$ cat src/rtl/sw_pe_gen_if.sv
// Bundle of every per-cell signal exchanged between a Smith-Waterman PE and
// its neighbours/controller. The slave modport is the PE side, the master
// modport is whoever feeds it. tb_dir exists only when SW_PE_TRACEBACK_EN
// is defined.
interface sw_pe_gen_if #(
  parameter int SCORE_W = 16,
  parameter int SYM_W   = 2,
  parameter int POS_W   = 12
);
  logic                      valid_in;
  logic                      valid_out;
  logic                      new_line_in;
  logic                      new_line_out;
  logic        [SYM_W-1:0]   s_sym;
  logic        [SYM_W-1:0]   t_in;
  logic        [SYM_W-1:0]   t_out;
  logic signed [SCORE_W-1:0] v_in;
  logic signed [SCORE_W-1:0] v_in_alpha;
  logic signed [SCORE_W-1:0] f_in;
  logic signed [SCORE_W-1:0] v_out;
  logic signed [SCORE_W-1:0] v_out_alpha;
  logic signed [SCORE_W-1:0] f_out;
  logic signed [SCORE_W-1:0] minus_alpha;
  logic signed [SCORE_W-1:0] minus_beta;
  logic signed [SCORE_W-1:0] match;
  logic signed [SCORE_W-1:0] mismatch;
  logic                      local_mode;
  logic signed [SCORE_W-1:0] best_score;
  logic        [POS_W-1:0]   best_pos;
`ifdef SW_PE_TRACEBACK_EN
  logic        [1:0]         tb_dir;
`endif

  modport master (
    output valid_in, new_line_in, s_sym, t_in, v_in, v_in_alpha, f_in,
           minus_alpha, minus_beta, match, mismatch, local_mode,
    input  valid_out, new_line_out, t_out, v_out, v_out_alpha, f_out,
           best_score, best_pos
`ifdef SW_PE_TRACEBACK_EN
    , input tb_dir
`endif
  );

  modport slave (
    input  valid_in, new_line_in, s_sym, t_in, v_in, v_in_alpha, f_in,
           minus_alpha, minus_beta, match, mismatch, local_mode,
    output valid_out, new_line_out, t_out, v_out, v_out_alpha, f_out,
           best_score, best_pos
`ifdef SW_PE_TRACEBACK_EN
    , output tb_dir
`endif
  );
endinterface

$ cat src/rtl/sw_pe_gen.sv
// Parametrised Smith-Waterman processing element with affine gaps,
// saturating signed arithmetic, local/global mode, valid/stall qualifier
// and per-line best-score tracking. One cell per valid cycle, 1-cycle
// latency, all outputs registered.
// Optional macro: SW_PE_TRACEBACK_EN adds a registered tb_dir output
// (01 diag, 10 up/E, 11 left/F, 00 zero clamp).
module sw_pe_gen #(
  parameter int SCORE_W = 16,
  parameter int SYM_W   = 2,
  parameter int POS_W   = 12
) (
  input logic         clk,
  input logic         rst,
  sw_pe_gen_if.slave  bus
);

  localparam logic signed [SCORE_W-1:0] S_MAX  = {1'b0, {(SCORE_W-1){1'b1}}};
  localparam logic signed [SCORE_W-1:0] S_MIN  = {1'b1, {(SCORE_W-1){1'b0}}};
  localparam logic signed [SCORE_W-1:0] S_ZERO = '0;
  localparam logic        [POS_W-1:0]   P_MAX  = {POS_W{1'b1}};

  // Signed add that clamps to the representable range instead of wrapping.
  function automatic logic signed [SCORE_W-1:0] sat_add(
    input logic signed [SCORE_W-1:0] a,
    input logic signed [SCORE_W-1:0] b
  );
    logic [SCORE_W:0] s;
    s = {a[SCORE_W-1], a} + {b[SCORE_W-1], b};
    if (s[SCORE_W] != s[SCORE_W-1]) sat_add = s[SCORE_W] ? S_MIN : S_MAX;
    else                            sat_add = s[SCORE_W-1:0];
  endfunction

  function automatic logic signed [SCORE_W-1:0] smax(
    input logic signed [SCORE_W-1:0] a,
    input logic signed [SCORE_W-1:0] b
  );
    smax = (a > b) ? a : b;
  endfunction

  // State registers
  logic                      vld_q, nl_q;
  logic        [SYM_W-1:0]   t_q;
  logic signed [SCORE_W-1:0] diag_q, e_q, v_q, va_q, f_q, best_q;
  logic        [POS_W-1:0]   pos_q, bpos_q;

  // Next-state values for the cell currently on the inputs
  logic signed [SCORE_W-1:0] lut_d, diag_d, e_d, f_d, v_d, va_d, best_d;
  logic signed [SCORE_W-1:0] vd_d, pe_d, vdiag_d;
  logic        [POS_W-1:0]   pos_d, bpos_d;

`ifdef SW_PE_TRACEBACK_EN
  logic [1:0] dir_q, dir_d;
`endif

  // DP recurrence for one cell; E uses the current v_out_alpha register.
  always_comb begin
    lut_d   = (bus.s_sym == bus.t_in) ? bus.match : bus.mismatch;
    vd_d    = bus.new_line_in ? S_ZERO : diag_q;
    pe_d    = bus.new_line_in ? S_ZERO : e_q;
    diag_d  = sat_add(vd_d, lut_d);
    e_d     = smax(sat_add(pe_d, bus.minus_beta), va_q);
    f_d     = smax(bus.v_in_alpha, sat_add(bus.f_in, bus.minus_beta));
    vdiag_d = bus.local_mode ? smax(diag_d, S_ZERO) : diag_d;
    v_d     = smax(smax(e_d, f_d), vdiag_d);
    va_d    = sat_add(v_d, bus.minus_alpha);
  end

  // Cell position and best-so-far; ties keep the earlier position.
  always_comb begin
    pos_d  = bus.new_line_in ? '0 : ((pos_q == P_MAX) ? pos_q : pos_q + POS_W'(1));
    best_d = best_q;
    bpos_d = bpos_q;
    if (bus.new_line_in) begin
      best_d = v_d;
      bpos_d = '0;
    end else if (v_d > best_q) begin
      best_d = v_d;
      bpos_d = pos_d;
    end
  end

`ifdef SW_PE_TRACEBACK_EN
  // Traceback source: zero clamp first, then diag, E, F in that order.
  always_comb begin
    if (bus.local_mode && (v_d == S_ZERO) && (diag_d <= S_ZERO)) dir_d = 2'b00;
    else if (diag_d == v_d)                                      dir_d = 2'b01;
    else if (e_d == v_d)                                         dir_d = 2'b10;
    else                                                         dir_d = 2'b11;
  end
`endif

  // Register the cell on valid cycles; hold everything during a stall.
  always_ff @(posedge clk or negedge rst) begin
    if (!rst) begin
      vld_q  <= 1'b0;
      nl_q   <= 1'b0;
      t_q    <= '0;
      diag_q <= '0;
      e_q    <= '0;
      v_q    <= '0;
      va_q   <= '0;
      f_q    <= '0;
      best_q <= '0;
      pos_q  <= '0;
      bpos_q <= '0;
`ifdef SW_PE_TRACEBACK_EN
      dir_q  <= 2'b00;
`endif
    end else begin
      vld_q <= bus.valid_in;
      if (bus.valid_in) begin
        nl_q   <= bus.new_line_in;
        t_q    <= bus.t_in;
        diag_q <= bus.v_in;
        e_q    <= e_d;
        v_q    <= v_d;
        va_q   <= va_d;
        f_q    <= f_d;
        best_q <= best_d;
        pos_q  <= pos_d;
        bpos_q <= bpos_d;
`ifdef SW_PE_TRACEBACK_EN
        dir_q  <= dir_d;
`endif
      end
    end
  end

  assign bus.valid_out    = vld_q;
  assign bus.new_line_out = nl_q;
  assign bus.t_out        = t_q;
  assign bus.v_out        = v_q;
  assign bus.v_out_alpha  = va_q;
  assign bus.f_out        = f_q;
  assign bus.best_score   = best_q;
  assign bus.best_pos     = bpos_q;
`ifdef SW_PE_TRACEBACK_EN
  assign bus.tb_dir       = dir_q;
`endif

endmodule

$ cat src/flat_wrapper.sv
// flat-port wrapper written by rule: the top's interface ports become plain ports
module sw_pe_gen_flat 
#(
  parameter int SCORE_W = 16,
  parameter int SYM_W   = 2,
  parameter int POS_W   = 12
)
  (clk, rst, bus_valid_in, bus_new_line_in, bus_s_sym, bus_t_in, bus_v_in, bus_v_in_alpha, bus_f_in, bus_minus_alpha, bus_minus_beta, bus_match, bus_mismatch, bus_local_mode, bus_valid_out, bus_new_line_out, bus_t_out, bus_v_out, bus_v_out_alpha, bus_f_out, bus_best_score, bus_best_pos);
  sw_pe_gen_if #(.SCORE_W(SCORE_W), .SYM_W(SYM_W), .POS_W(POS_W)) bus_i ();
  input logic clk;
  input logic rst;
  input wire logic [$bits(bus_i.valid_in)-1:0] bus_valid_in;
  input wire logic [$bits(bus_i.new_line_in)-1:0] bus_new_line_in;
  input wire logic [$bits(bus_i.s_sym)-1:0] bus_s_sym;
  input wire logic [$bits(bus_i.t_in)-1:0] bus_t_in;
  input wire logic [$bits(bus_i.v_in)-1:0] bus_v_in;
  input wire logic [$bits(bus_i.v_in_alpha)-1:0] bus_v_in_alpha;
  input wire logic [$bits(bus_i.f_in)-1:0] bus_f_in;
  input wire logic [$bits(bus_i.minus_alpha)-1:0] bus_minus_alpha;
  input wire logic [$bits(bus_i.minus_beta)-1:0] bus_minus_beta;
  input wire logic [$bits(bus_i.match)-1:0] bus_match;
  input wire logic [$bits(bus_i.mismatch)-1:0] bus_mismatch;
  input wire logic [$bits(bus_i.local_mode)-1:0] bus_local_mode;
  output wire logic [$bits(bus_i.valid_out)-1:0] bus_valid_out;
  output wire logic [$bits(bus_i.new_line_out)-1:0] bus_new_line_out;
  output wire logic [$bits(bus_i.t_out)-1:0] bus_t_out;
  output wire logic [$bits(bus_i.v_out)-1:0] bus_v_out;
  output wire logic [$bits(bus_i.v_out_alpha)-1:0] bus_v_out_alpha;
  output wire logic [$bits(bus_i.f_out)-1:0] bus_f_out;
  output wire logic [$bits(bus_i.best_score)-1:0] bus_best_score;
  output wire logic [$bits(bus_i.best_pos)-1:0] bus_best_pos;
  assign bus_i.valid_in = bus_valid_in;
  assign bus_i.new_line_in = bus_new_line_in;
  assign bus_i.s_sym = bus_s_sym;
  assign bus_i.t_in = bus_t_in;
  assign bus_i.v_in = bus_v_in;
  assign bus_i.v_in_alpha = bus_v_in_alpha;
  assign bus_i.f_in = bus_f_in;
  assign bus_i.minus_alpha = bus_minus_alpha;
  assign bus_i.minus_beta = bus_minus_beta;
  assign bus_i.match = bus_match;
  assign bus_i.mismatch = bus_mismatch;
  assign bus_i.local_mode = bus_local_mode;
  assign bus_valid_out = bus_i.valid_out;
  assign bus_new_line_out = bus_i.new_line_out;
  assign bus_t_out = bus_i.t_out;
  assign bus_v_out = bus_i.v_out;
  assign bus_v_out_alpha = bus_i.v_out_alpha;
  assign bus_f_out = bus_i.f_out;
  assign bus_best_score = bus_i.best_score;
  assign bus_best_pos = bus_i.best_pos;
  sw_pe_gen #(.SCORE_W(SCORE_W), .SYM_W(SYM_W), .POS_W(POS_W)) u_core (.clk(clk), .rst(rst), .bus(bus_i));
endmodule
$ cat config.mk
export PLATFORM = asap7
export DESIGN_NAME = sw_pe_gen_flat
export DESIGN_NICKNAME = d
export VERILOG_FILES = /design/src/rtl/sw_pe_gen_if.sv /design/src/rtl/sw_pe_gen.sv /design/src/flat_wrapper.sv
export SDC_FILE = /design/constraint.sdc
export NUM_CORES = 1
export LEC_CHECK = 0
export BUFFER_PORTS_ARGS = -buffer_cell BUFx2_ASAP7_75t_R
export CORE_ASPECT_RATIO = 1.2
export CORE_MARGIN = 0.5
export CORE_UTILIZATION = 45
export CORNER = WC
export DETAILED_ROUTE_END_ITERATION = 12
export PLACE_DENSITY = 0.66
export SYNTH_ARGS = -nofsm -noshare
export SYNTH_HDL_FRONTEND = slang
export SYNTH_SLANG_ARGS = --single-unit
$ cat constraint.sdc
# times in ps, capacitances in fF
create_clock -name clk -period 7650 [get_ports clk]
set_input_delay 1147.5 -clock clk [delete_from_list [all_inputs] [get_ports clk]]
set_output_delay 1147.5 -clock clk [all_outputs]
set_load 2 [all_outputs]
## Word level (Yosys, flattened, before mapping)

Index checks and enable logic that the tools add are counted.

| cells by class | value |
|---|---|
| $add $sub $neg | 5 |
| multiplexer cells | 23 |
| equal/unequal tests | 6 |
| reduce and logical (&&, ||, !) cells | 2 |
| order comparisons | 6 |

Operator list:

| operator | count |
|---|---|
| $mux W16 | 19 |
| $gt A16 B16 Y1 | 5 |
| $add A16 B16 Y17 | 4 |
| $mux W12 | 4 |
| $gt A16 B1 Y1 const B | 1 |
| $add A12 B1 Y12 const B | 1 |
| $eq A12 B12 Y1 const B | 1 |
| $ne A1 B1 Y1 | 4 |
| $eq A2 B2 Y1 | 1 |
| $reduce_and A2 Y1 | 1 |
| $reduce_bool A2 Y1 | 1 |

| storage, ports and cells | value |
|---|---|
| register bits after elaboration | 124 |
| logic and storage cells | 53 |
| output and inout bits | 80 |

## Logic depth before layout (Yosys ltp)

Gate-level depths: netlist of the first run.

| logic depth | value |
|---|---|
| depth after elaboration | 13 |
| gate-level depth with buffers | 58 |
| depth with buffers taken out | 53 |

## Least setup slack after synthesis of the first run

OpenSTA, ideal clock, no wires.

| timing | value |
|---|---|
| path type | input port to flip-flop |
| start | input bus_new_line_in |
| end | register u_core.va_q[14] (netlist: u_core.bus.v_out_alpha[14]) |
| arrival | 3637.7 ps |
| stages on the path | 54 |
| required time | 7615.7 ps |
| setup slack | 3978.0 ps |
| cell sequence | BUFx6f BUFx3 NOR2x1 NOR2x1 OR3x1 NOR3x1 OA211x2 OR3x1 OA21x2 AO21x1 AO32x1 BUFx2 FAx1 BUFx2 AND2x2 OR4x1 OA22x2 OA211x2 [18 not listed] OA33x2 BUFx6f OA211x2 AO21x1 BUFx2 OA211x2 AO32x1 OA31x2 OA21x2 AOI21x1 OAI21x1 AO21x1 FAx1 BUFx2 XOR2x2 AND3x1 AO21x1 OA22x2 |

| on the way | value |
|---|---|
| word-level cells in the longest chain between the ends | 13 |
| elaborated cells on any way between the ends | 23 |

Ends and longest elaborated chain:

| element | RTL line | source |
|---|---|---|
| start: declaration | flat_wrapper.sv:13 | `input wire logic [$bits(bus_i.new_line_in)-1:0] bus_new_line_in;` |
| $mux W16 | sw_pe_gen.sv:59 | `pe_d = bus.new_line_in ? S_ZERO : e_q;` |
| $add A16 B16 Y17 | sw_pe_gen.sv:28 | `s = {a[SCORE_W-1], a} + {b[SCORE_W-1], b};` |
| $mux W16 or $ne A1 B1 Y1 (tied branches) | sw_pe_gen.sv:29 | `if (s[SCORE_W] != s[SCORE_W-1]) sat_add = s[SCORE_W] ? S_MIN : S_MAX;` |
| $mux W16 | sw_pe_gen.sv:29 |  |
| $gt A16 B16 Y1 | sw_pe_gen.sv:37 | `smax = (a > b) ? a : b;` |
| $mux W16 | sw_pe_gen.sv:37 |  |
| $gt A16 B16 Y1 | sw_pe_gen.sv:37 |  |
| $mux W16 | sw_pe_gen.sv:37 |  |
| $gt A16 B16 Y1 | sw_pe_gen.sv:37 |  |
| $mux W16 * | sw_pe_gen.sv:37 |  |
| $add A16 B16 Y17 * | sw_pe_gen.sv:28 |  |
| $mux W16 or $ne A1 B1 Y1 (tied branches) | sw_pe_gen.sv:29 |  |
| $mux W16 * | sw_pe_gen.sv:29 |  |
| end signal: assignment | sw_pe_gen.sv:117 | `va_q <= va_d;` |
| end: declaration | sw_pe_gen.sv:43 | `logic signed [SCORE_W-1:0] diag_q, e_q, v_q, va_q, f_q, best_q;` |

Every way passes the cells marked *; elsewhere a longest branch is shown, timed or not.
A chain may end at the register's enable or synchronous reset.

## Worst setup path after layout of the first run

| timing | value |
|---|---|
| start | input bus_t_in[0] |
| end | register u_core.va_q[13] (netlist: u_core.bus.v_out_alpha[13]) |

| on the way | value |
|---|---|
| word-level cells in the longest chain between the ends | 13 |
| elaborated cells on any way between the ends | 15 |

Ends and longest elaborated chain:

| element | RTL line | source |
|---|---|---|
| start: declaration | flat_wrapper.sv:15 | `input wire logic [$bits(bus_i.t_in)-1:0] bus_t_in;` |
| $eq A2 B2 Y1 * | sw_pe_gen.sv:57 | `lut_d = (bus.s_sym == bus.t_in) ? bus.match : bus.mismatch;` |
| $mux W16 * | sw_pe_gen.sv:57 |  |
| $add A16 B16 Y17 * | sw_pe_gen.sv:28 |  |
| $mux W16 or $ne A1 B1 Y1 (tied branches) | sw_pe_gen.sv:29 |  |
| $mux W16 * | sw_pe_gen.sv:29 |  |
| $gt A16 B1 Y1 | sw_pe_gen.sv:37 |  |
| $mux W16 | sw_pe_gen.sv:37 |  |
| $mux W16 * | sw_pe_gen.sv:63 | `vdiag_d = bus.local_mode ? smax(diag_d, S_ZERO) : diag_d;` |
| $gt A16 B16 Y1 | sw_pe_gen.sv:37 |  |
| $mux W16 * | sw_pe_gen.sv:37 |  |
| $add A16 B16 Y17 * | sw_pe_gen.sv:28 |  |
| $mux W16 or $ne A1 B1 Y1 (tied branches) | sw_pe_gen.sv:29 |  |
| $mux W16 * | sw_pe_gen.sv:29 |  |

Marked as above.

==> summary.md, run 1 <==
| Metric | Value |
|---|---|
| Status | `complete, no violations` |
| YS warnings | `1` |
| Vias in the first global route | `15890` |
| # IOs | `between 200 and 250` |
| CTS tree | `built` |
| First-pass GRT wire length | `8.687 mm` |
| Setup-failing EPs final | `0` |
| Hold Slack | `approximately 85 ps` |
| Final Cycle Share | `0.5355` |
| Number of nets with antenna violations after routing | `0` |
| Distinct cell type count after synthesis | `50` |
| Synth Cell Area | `215.5 um2` |
| ANT cells | `0` |
| CTS Sinks | `124` |
| Post-CTS sizing | `0` |
| Post-Syn Instances | `1746` |
| Wire per inst | `2.646 um` |
| Total negative setup slack | `0 ps` |
| DP HPWL | `approximately 4.6 mm` |
| Hold-fix buffers, CTS | `0` |
| Max-Cap Viols | `0` |
| Crit path max fanout | `20` |
| Drt pass-1 iters | `4` |
| Share of cells above drive strength 1 | `0.3995` |
| Vias | `17970` |
| Clk_skew | `9.139 ps` |
| GRT Residual Overflow | `0` |
| Top-count cell post-synth | `AO21x1` |
| HP Class | `reg2reg` |
| Final worst path period need | `4096 ps` |
| RSZ-0062 raised after global routing | `no` |
| Predominant post-synthesis flop cell | `DFFASRHQNx1` |
| Area share of the largest cell type after synthesis | `0.2181` |
| Die width | `20.98 um` |
| IO buf count | `200` |
| Dominant cells by area after synthesis | `DFFASRHQNx1 (22%), XNOR2x2 (7.0%), OA21x2 (6.7%), AO21x1 (6.6%), NOR2x1 (4.5%)` |
| Final WS setup | `3554 ps` |
| Die ar. | `523.7 um2` |
| Tot GR Track Use | `0.1320` |
| Rel. slew slack | `0.2332` |
| Total CTS buffers | `17` |
| Routability cong. | `0.6119` |
| Worst Path Arrival | `between 4000 and 5000 ps` |
| Slowest CP cell | `FAx1` |
| Req. time, crit path | `approximately 7700 ps` |
| Hold Vio Cnt, Final | `0` |
| Max-slew violation count | `0` |
| Core area | `473.4 um2` |
| FF/Latch Area | `between 40 and 50 um2` |
| Post-Route WL | `5.797 mm` |
| Residual DRC | `0` |
| Die Y | `24.97 um` |
| Fmax | `~0.24 GHz` |
| Worst path max stage delay | `~160 ps` |
| Multi-input logic area | `about 150 um2` |
| Critical path class | `in2reg` |
| Synth async-reset ratio | `1.000` |
| Place WS | `3444 ps` |
| Clock tree buffer depth | `2` |
| Commonest cells post-synth | `AO21x1 (163), INVx1 (154), OA21x2 (141), DFFASRHQNx1 (124), NOR2x1 (110)` |
| Sequential share of the synthesized area | `0.2181` |
| Worst-path clk slew | `19 ps` |
| H-Tree Depth | `4` |
| Most used cell, CP | `FAx1` |
| Initial core utilization | `0.4551` |
| Routed vias/inst | `8.203` |
| Largest net degree at the start of global routing | `65` |
| Synth area leader | `DFFASRHQNx1` |
| Critical Path Source Type | `input port` |
| Worst Setup End Kind | `flip-flop` |
| CTS Root Cell | `BUFx8` |
| Register bit total from synthesis | `between 100 and 150` |
| Site Rows | `88` |
| Slew @ Worst Pin | `about 250 ps` |
| Worst-Skew Late Latency | `115 ps` |
| Post-CTS setup repair buffer count | `0` |
| Starting DRT DRC Count | `390` |
| # fillers | `2485` |
| Area Growth Syn to Fin | `11.85%` |
| Layout Nets | `2137` |
| Synth Area per Inst | `0.1234 um2` |
## per-stage QoR
stage	utilization	cell area, um2	instances
5_1_grt	0.5091	241.0	2191
2_1_floorplan	-	220.9	1869
6_report	0.5091	241.0	2191
3_3_place_gp	0.4936	233.7	2157
3_5_place_dp	0.4936	233.7	2157
4_1_cts	0.5087	240.8	2189
## per-layer routing
| metal | routed length (um) | share of wire | vias up | track usage |
|---|---|---|---|---|
| M5 | 146 | 0.025 | 0 | 0.02944 |
| M4 | 608 | 0.10 | 140 | 0.02847 |
| M7 | 0 | 0 | - | 0 |
| M2 | 2063 | 0.36 | 10050 | 0.3017 |
| M6 | 0 | 0 | 0 | 0 |
| M1 | - | - | 6560 | - |
| M3 | 2978 | 0.51 | 1222 | 0.2802 |
## state kept, by name (all words and copies together), names as in the netlist
| register | cells |
|---|---|
| u_core.bus.best_score | 16 |
| u_core.bus.f_out | 16 |
| u_core.bus.v_out | 16 |
| u_core.bus.v_out_alpha | 16 |
| u_core.diag_q | 16 |
| u_core.e_q | 16 |
| u_core.bus.best_pos | 12 |
| u_core.pos_q | 12 |
| u_core.bus.t_out | 2 |
| u_core.bus.new_line_out | 1 |
| u_core.bus.valid_out | 1 |
## logic make-up (layout without fill, tap and decap cells)
family | count (synthesis) | count (layout) | share of synthesized area
AO/OA/AOI/OAI | 604 | 604 | 0.3227
AND/OR/NAND/NOR | 547 | 547 | 0.2354
buffers and inverters | 255 | 401 | 0.06854
XOR/XNOR | 142 | 142 | 0.1058
flip-flops | 124 | 124 | 0.2181
adder cells (fa/ha/maj) | 73 | 73 | 0.04919
other | 1 | 124 | 0.0002030
## worst max-delay path: cells and delay by family
family | cells | cell delay (ps)
xor gates and xnor gates | 1 | 82
buffers and inverters | 8 | 287
and+or+nand+nor | 10 | 683
AOI/OAI and AO/OA | 27 | 1315
adders and majority gates | 10 | 630
## cells in the final DEF (no fill, tap or decap), types with 5 or more instances in the layout
cell,count
AND4x1,19
OR5x1,6
AND5x1,8
OR2x2,50
NAND3x1,9
INVx6,6
OA22x2,8
DFFASRHQNx1,124
BUFx16f,16
BUFx2,206
OA211x2,51
AOI21x1,46
AO221x1,31
OAI21x1,64
OAI22x1,9
NOR3x1,14
AO22x1,16
OR3x1,63
NAND2x1,90
AND3x1,74
OA21x2,141
AND2x2,78
AOI22x1,11
XOR2x2,46
XNOR2x2,94
OR4x1,22
AOI211x1,12
MAJx2,59
AO32x1,15
NOR2x1,110
AOI221x1,11
AO21x1,163
INVx1,153
FAx1,14
OA31x2,5
TIEHIx1,124
AO211x2,8
## area by class of cell
type                    instances  area share
multi-input cells            1366      0.6375
flip-flops and latches        124      0.1950
repair buffers                214     0.06563
inverters                     155     0.02837
clock buffers                  20     0.02432
tie cells                     124     0.02250
well taps                     176     0.02129
clock inverters                12    0.005323
## path summary, 6_finish.rpt
kind,startpoint,endpoint,slack [ps],depth (start not counted)
worst min register to register,u_core.bus.best_pos[9]$_DFFE_PN0P_,u_core.bus.best_pos[9]$_DFFE_PN0P_,85,1
worst max register to register,u_core.e_q[0]$_DFFE_PN0P_,u_core.bus.v_out_alpha[14]$_DFFE_PN0P_,4613,48
worst min-delay path,u_core.bus.best_pos[9]$_DFFE_PN0P_,u_core.bus.best_pos[9]$_DFFE_PN0P_,85,1
worst max-delay path,bus_t_in[0],u_core.bus.v_out_alpha[13]$_DFFE_PN0P_,3554,56
min in group asynchronous,rst,u_core.bus.t_out[1]$_DFFE_PN0P_,1066,1
max in group asynchronous,rst,u_core.bus.v_out_alpha[5]$_DFFE_PN0P_,6360,2
Power of run 1 is left out: the tool's default activity adds up to more than one toggle a clock period on the data nets, which glitch-free logic cannot reach.
==> run 2, diff against run 1 <==
- PLACE_DENSITY: 0.66 -> 0.68
- clock period: 7650 -> 3440 ps (I/O delays scaled with it)
==> summary.md, run 2 (synthesized netlist as in run 1, its figures left out) <==
| Metric | Value |
|---|---|
| Status | `complete, no violations` |
| Routed vias/inst | `8.194` |
| Fmax | `between 0.3 and 0.4 GHz` |
| Post-route cell area | `242.9 um2` |
| GRT Residual Overflow | `0` |
| Critical path class | `in2reg` |
| Number of nets with antenna violations after routing | `0` |
| Levels on crit path | `48` |
| Layout Nets | `around 2200` |
| Drt pass-1 iters | `5` |
| Post-Place Cells | `around 2200` |
| Worst Path Arrival | `3354 ps` |
| R2R depth | `47` |
| Top cell family by delay on the critical path | `compound AO/OA/AOI/OAI gates` |
| Crit path max fanout | `19` |
| Rel. slew slack | `0.1608` |
| Final core occ | `0.5130` |
| Hold path depth | `1` |
| Worst-Skew Late Latency | `120 ps` |
| Slew @ Worst Pin | `268.6 ps` |
| Setup crit start | `bus_new_line_in` |
| Final Cycle Share | `0.9536` |
| Most common cell after layout, fill and taps aside | `BUFx2` |
| Max-Cap Viols | `0` |
| Worst hold endpoint | `u_core.bus.best_pos[9]$_DFFE_PN0P_` |
| Share of cells above drive strength 1 | `0.4057` |
| Core area | `473.4 um2` |
| Worst Setup End Kind | `flip-flop` |
| HP Start | `u_core.bus.best_pos[9]$_DFFE_PN0P_` |
| Post-CTS setup repair buffer count | `0` |
| Starting DRT DRC Count | `491` |
| Reg-to-reg startpoint | `u_core.e_q[4]$_DFFE_PN0P_` |
| Die Y | `24.97 um` |
| Total negative setup slack | `0 ps` |
| Tot GR Track Use | `0.1341` |
| Hold Vio Cnt, Final | `0` |
| Req. time, crit path | `3513 ps` |
| Residual DRC | `0` |
| CTS Sinks | `roughly 120` |
| Routability cong. | `roughly 0.64` |
| Bufs and invs on worst path | `6` |
| Die ar. | `523.7 um2` |
| Setup-failing EPs final | `0` |
| Clock tree buffer depth | `2` |
| Max-slew violation count | `0` |
| Vias in the first global route | `roughly 16000` |
| DP HPWL | `approximately 4.7 mm` |
| First-pass GRT wire length | `8.763 mm` |
| Critical Path Source Type | `input port` |
| Site Rows | `88` |
| HP Class | `reg2reg` |
| Wire per inst | `2.667 um` |
| Hold-fix buffers, CTS | `0` |
| Placed inst area | `between 200 and 250 um2` |
| Slowest CP cell | `FAx1` |
| R2R Path End | `u_core.bus.v_out_alpha[13]$_DFFE_PN0P_` |
| Vias | `between 15000 and 20000` |
| Area Growth Syn to Fin | `12.72%` |
| # IOs | `201` |
| RSZ-0062 raised after global routing | `no` |
| Total CTS buffers | `17` |
| IO buf count | `200` |
| Post-Route WL | `roughly 5.9 mm` |
| Most frequent cells in the layout | `BUFx2 (230), AO21x1 (163), INVx1 (153), OA21x2 (141)` |
| # fillers | `roughly 2500` |
| Reg2Reg Setup Slack | `525 ps` |
| Initial core utilization | `0.4551` |
| ANT cells | `0` |
| Final worst path period need | `3280 ps` |
| H-Tree Depth | `4` |
| Worst-path clk slew | `19 ps` |
| CTS tree | `built` |
| Die width | `20.98 um` |
| Largest net degree at the start of global routing | `between 50 and 60` |
| Post-CTS sizing | `0` |
| Fin cells | `approximately 2200` |
| CTS Root Cell | `BUFx8` |
| Worst path max stage delay | `156 ps` |
| Clk_skew | `roughly 17 ps` |
[run 2: cell count changes in the layout (fill, tap and decap cells not counted), sizes merged]
| cell | change |
|---|---|
| BUF | +23 |
| CKINVDC | +2 |
| INV | -4 |
[run 2: worst max-delay path by stage]
stage                                                         to  slack, ps
after floorplan           u_core.bus.v_out_alpha[14]$_DFFE_PN0P_        399
after global placement    u_core.bus.v_out_alpha[13]$_DFFE_PN0P_        138
after detailed placement  u_core.bus.v_out_alpha[13]$_DFFE_PN0P_        104
after CTS                 u_core.bus.v_out_alpha[13]$_DFFE_PN0P_        202
after global routing      u_core.bus.v_out_alpha[13]$_DFFE_PN0P_         95
final                     u_core.bus.v_out_alpha[13]$_DFFE_PN0P_        160
[run 2: per-layer routing]
layer / vias to the layer above / wire (um) / track usage
M3: 1300 / 3095 / 0.2937
M5: 4 / 168 / 0.02882
M1: 6602 / - / -
M6: 2 / 1 / 0.0001237
M7: - / 12 / 0.002360
M4: 186 / 581 / 0.02531
M2: 10030 / 2041 / 0.2980
[run 2: cell type report]
type	count	area (um2)	area share
Inverter	155	6.838	0.02815
Sequential cell	124	47.01	0.1935
Clock inverter	10	1.341	0.005523
Timing Repair Buffer	235	17.32	0.07131
Multi-Input combinational cell	1366	153.7	0.6326
Tap cell	176	5.132	0.02113
Tie cell	124	5.424	0.02233
Clock buffer	22	6.167	0.02539
[run 2: through the flow]
step / setup slack (ps) / hold slack [ps]
floorplan: 399.5 / 79.76
global placement: 137.5 / 83.75
detailed placement: 104.5 / 83.92
CTS: 202.3 / 84.78
global route: 94.53 / 86.73
finish: 159.7 / 85.38
[run 2: worst register-to-register path: cells and delay by family, from the launching register on]
| kind | cells | stage delay (ps) |
|---|---|---|
| AND/OR/NAND/NOR | 12 | 696 |
| buffers and inverters | 5 | 274 |
| XOR/XNOR | 1 | 64 |
| AO/OA/AOI/OAI | 26 | 1391 |
| adder cells (fa/ha/maj) | 3 | 343 |
| flip-flops | 1 | 108 |
Power of run 2 is left out for the same reason.
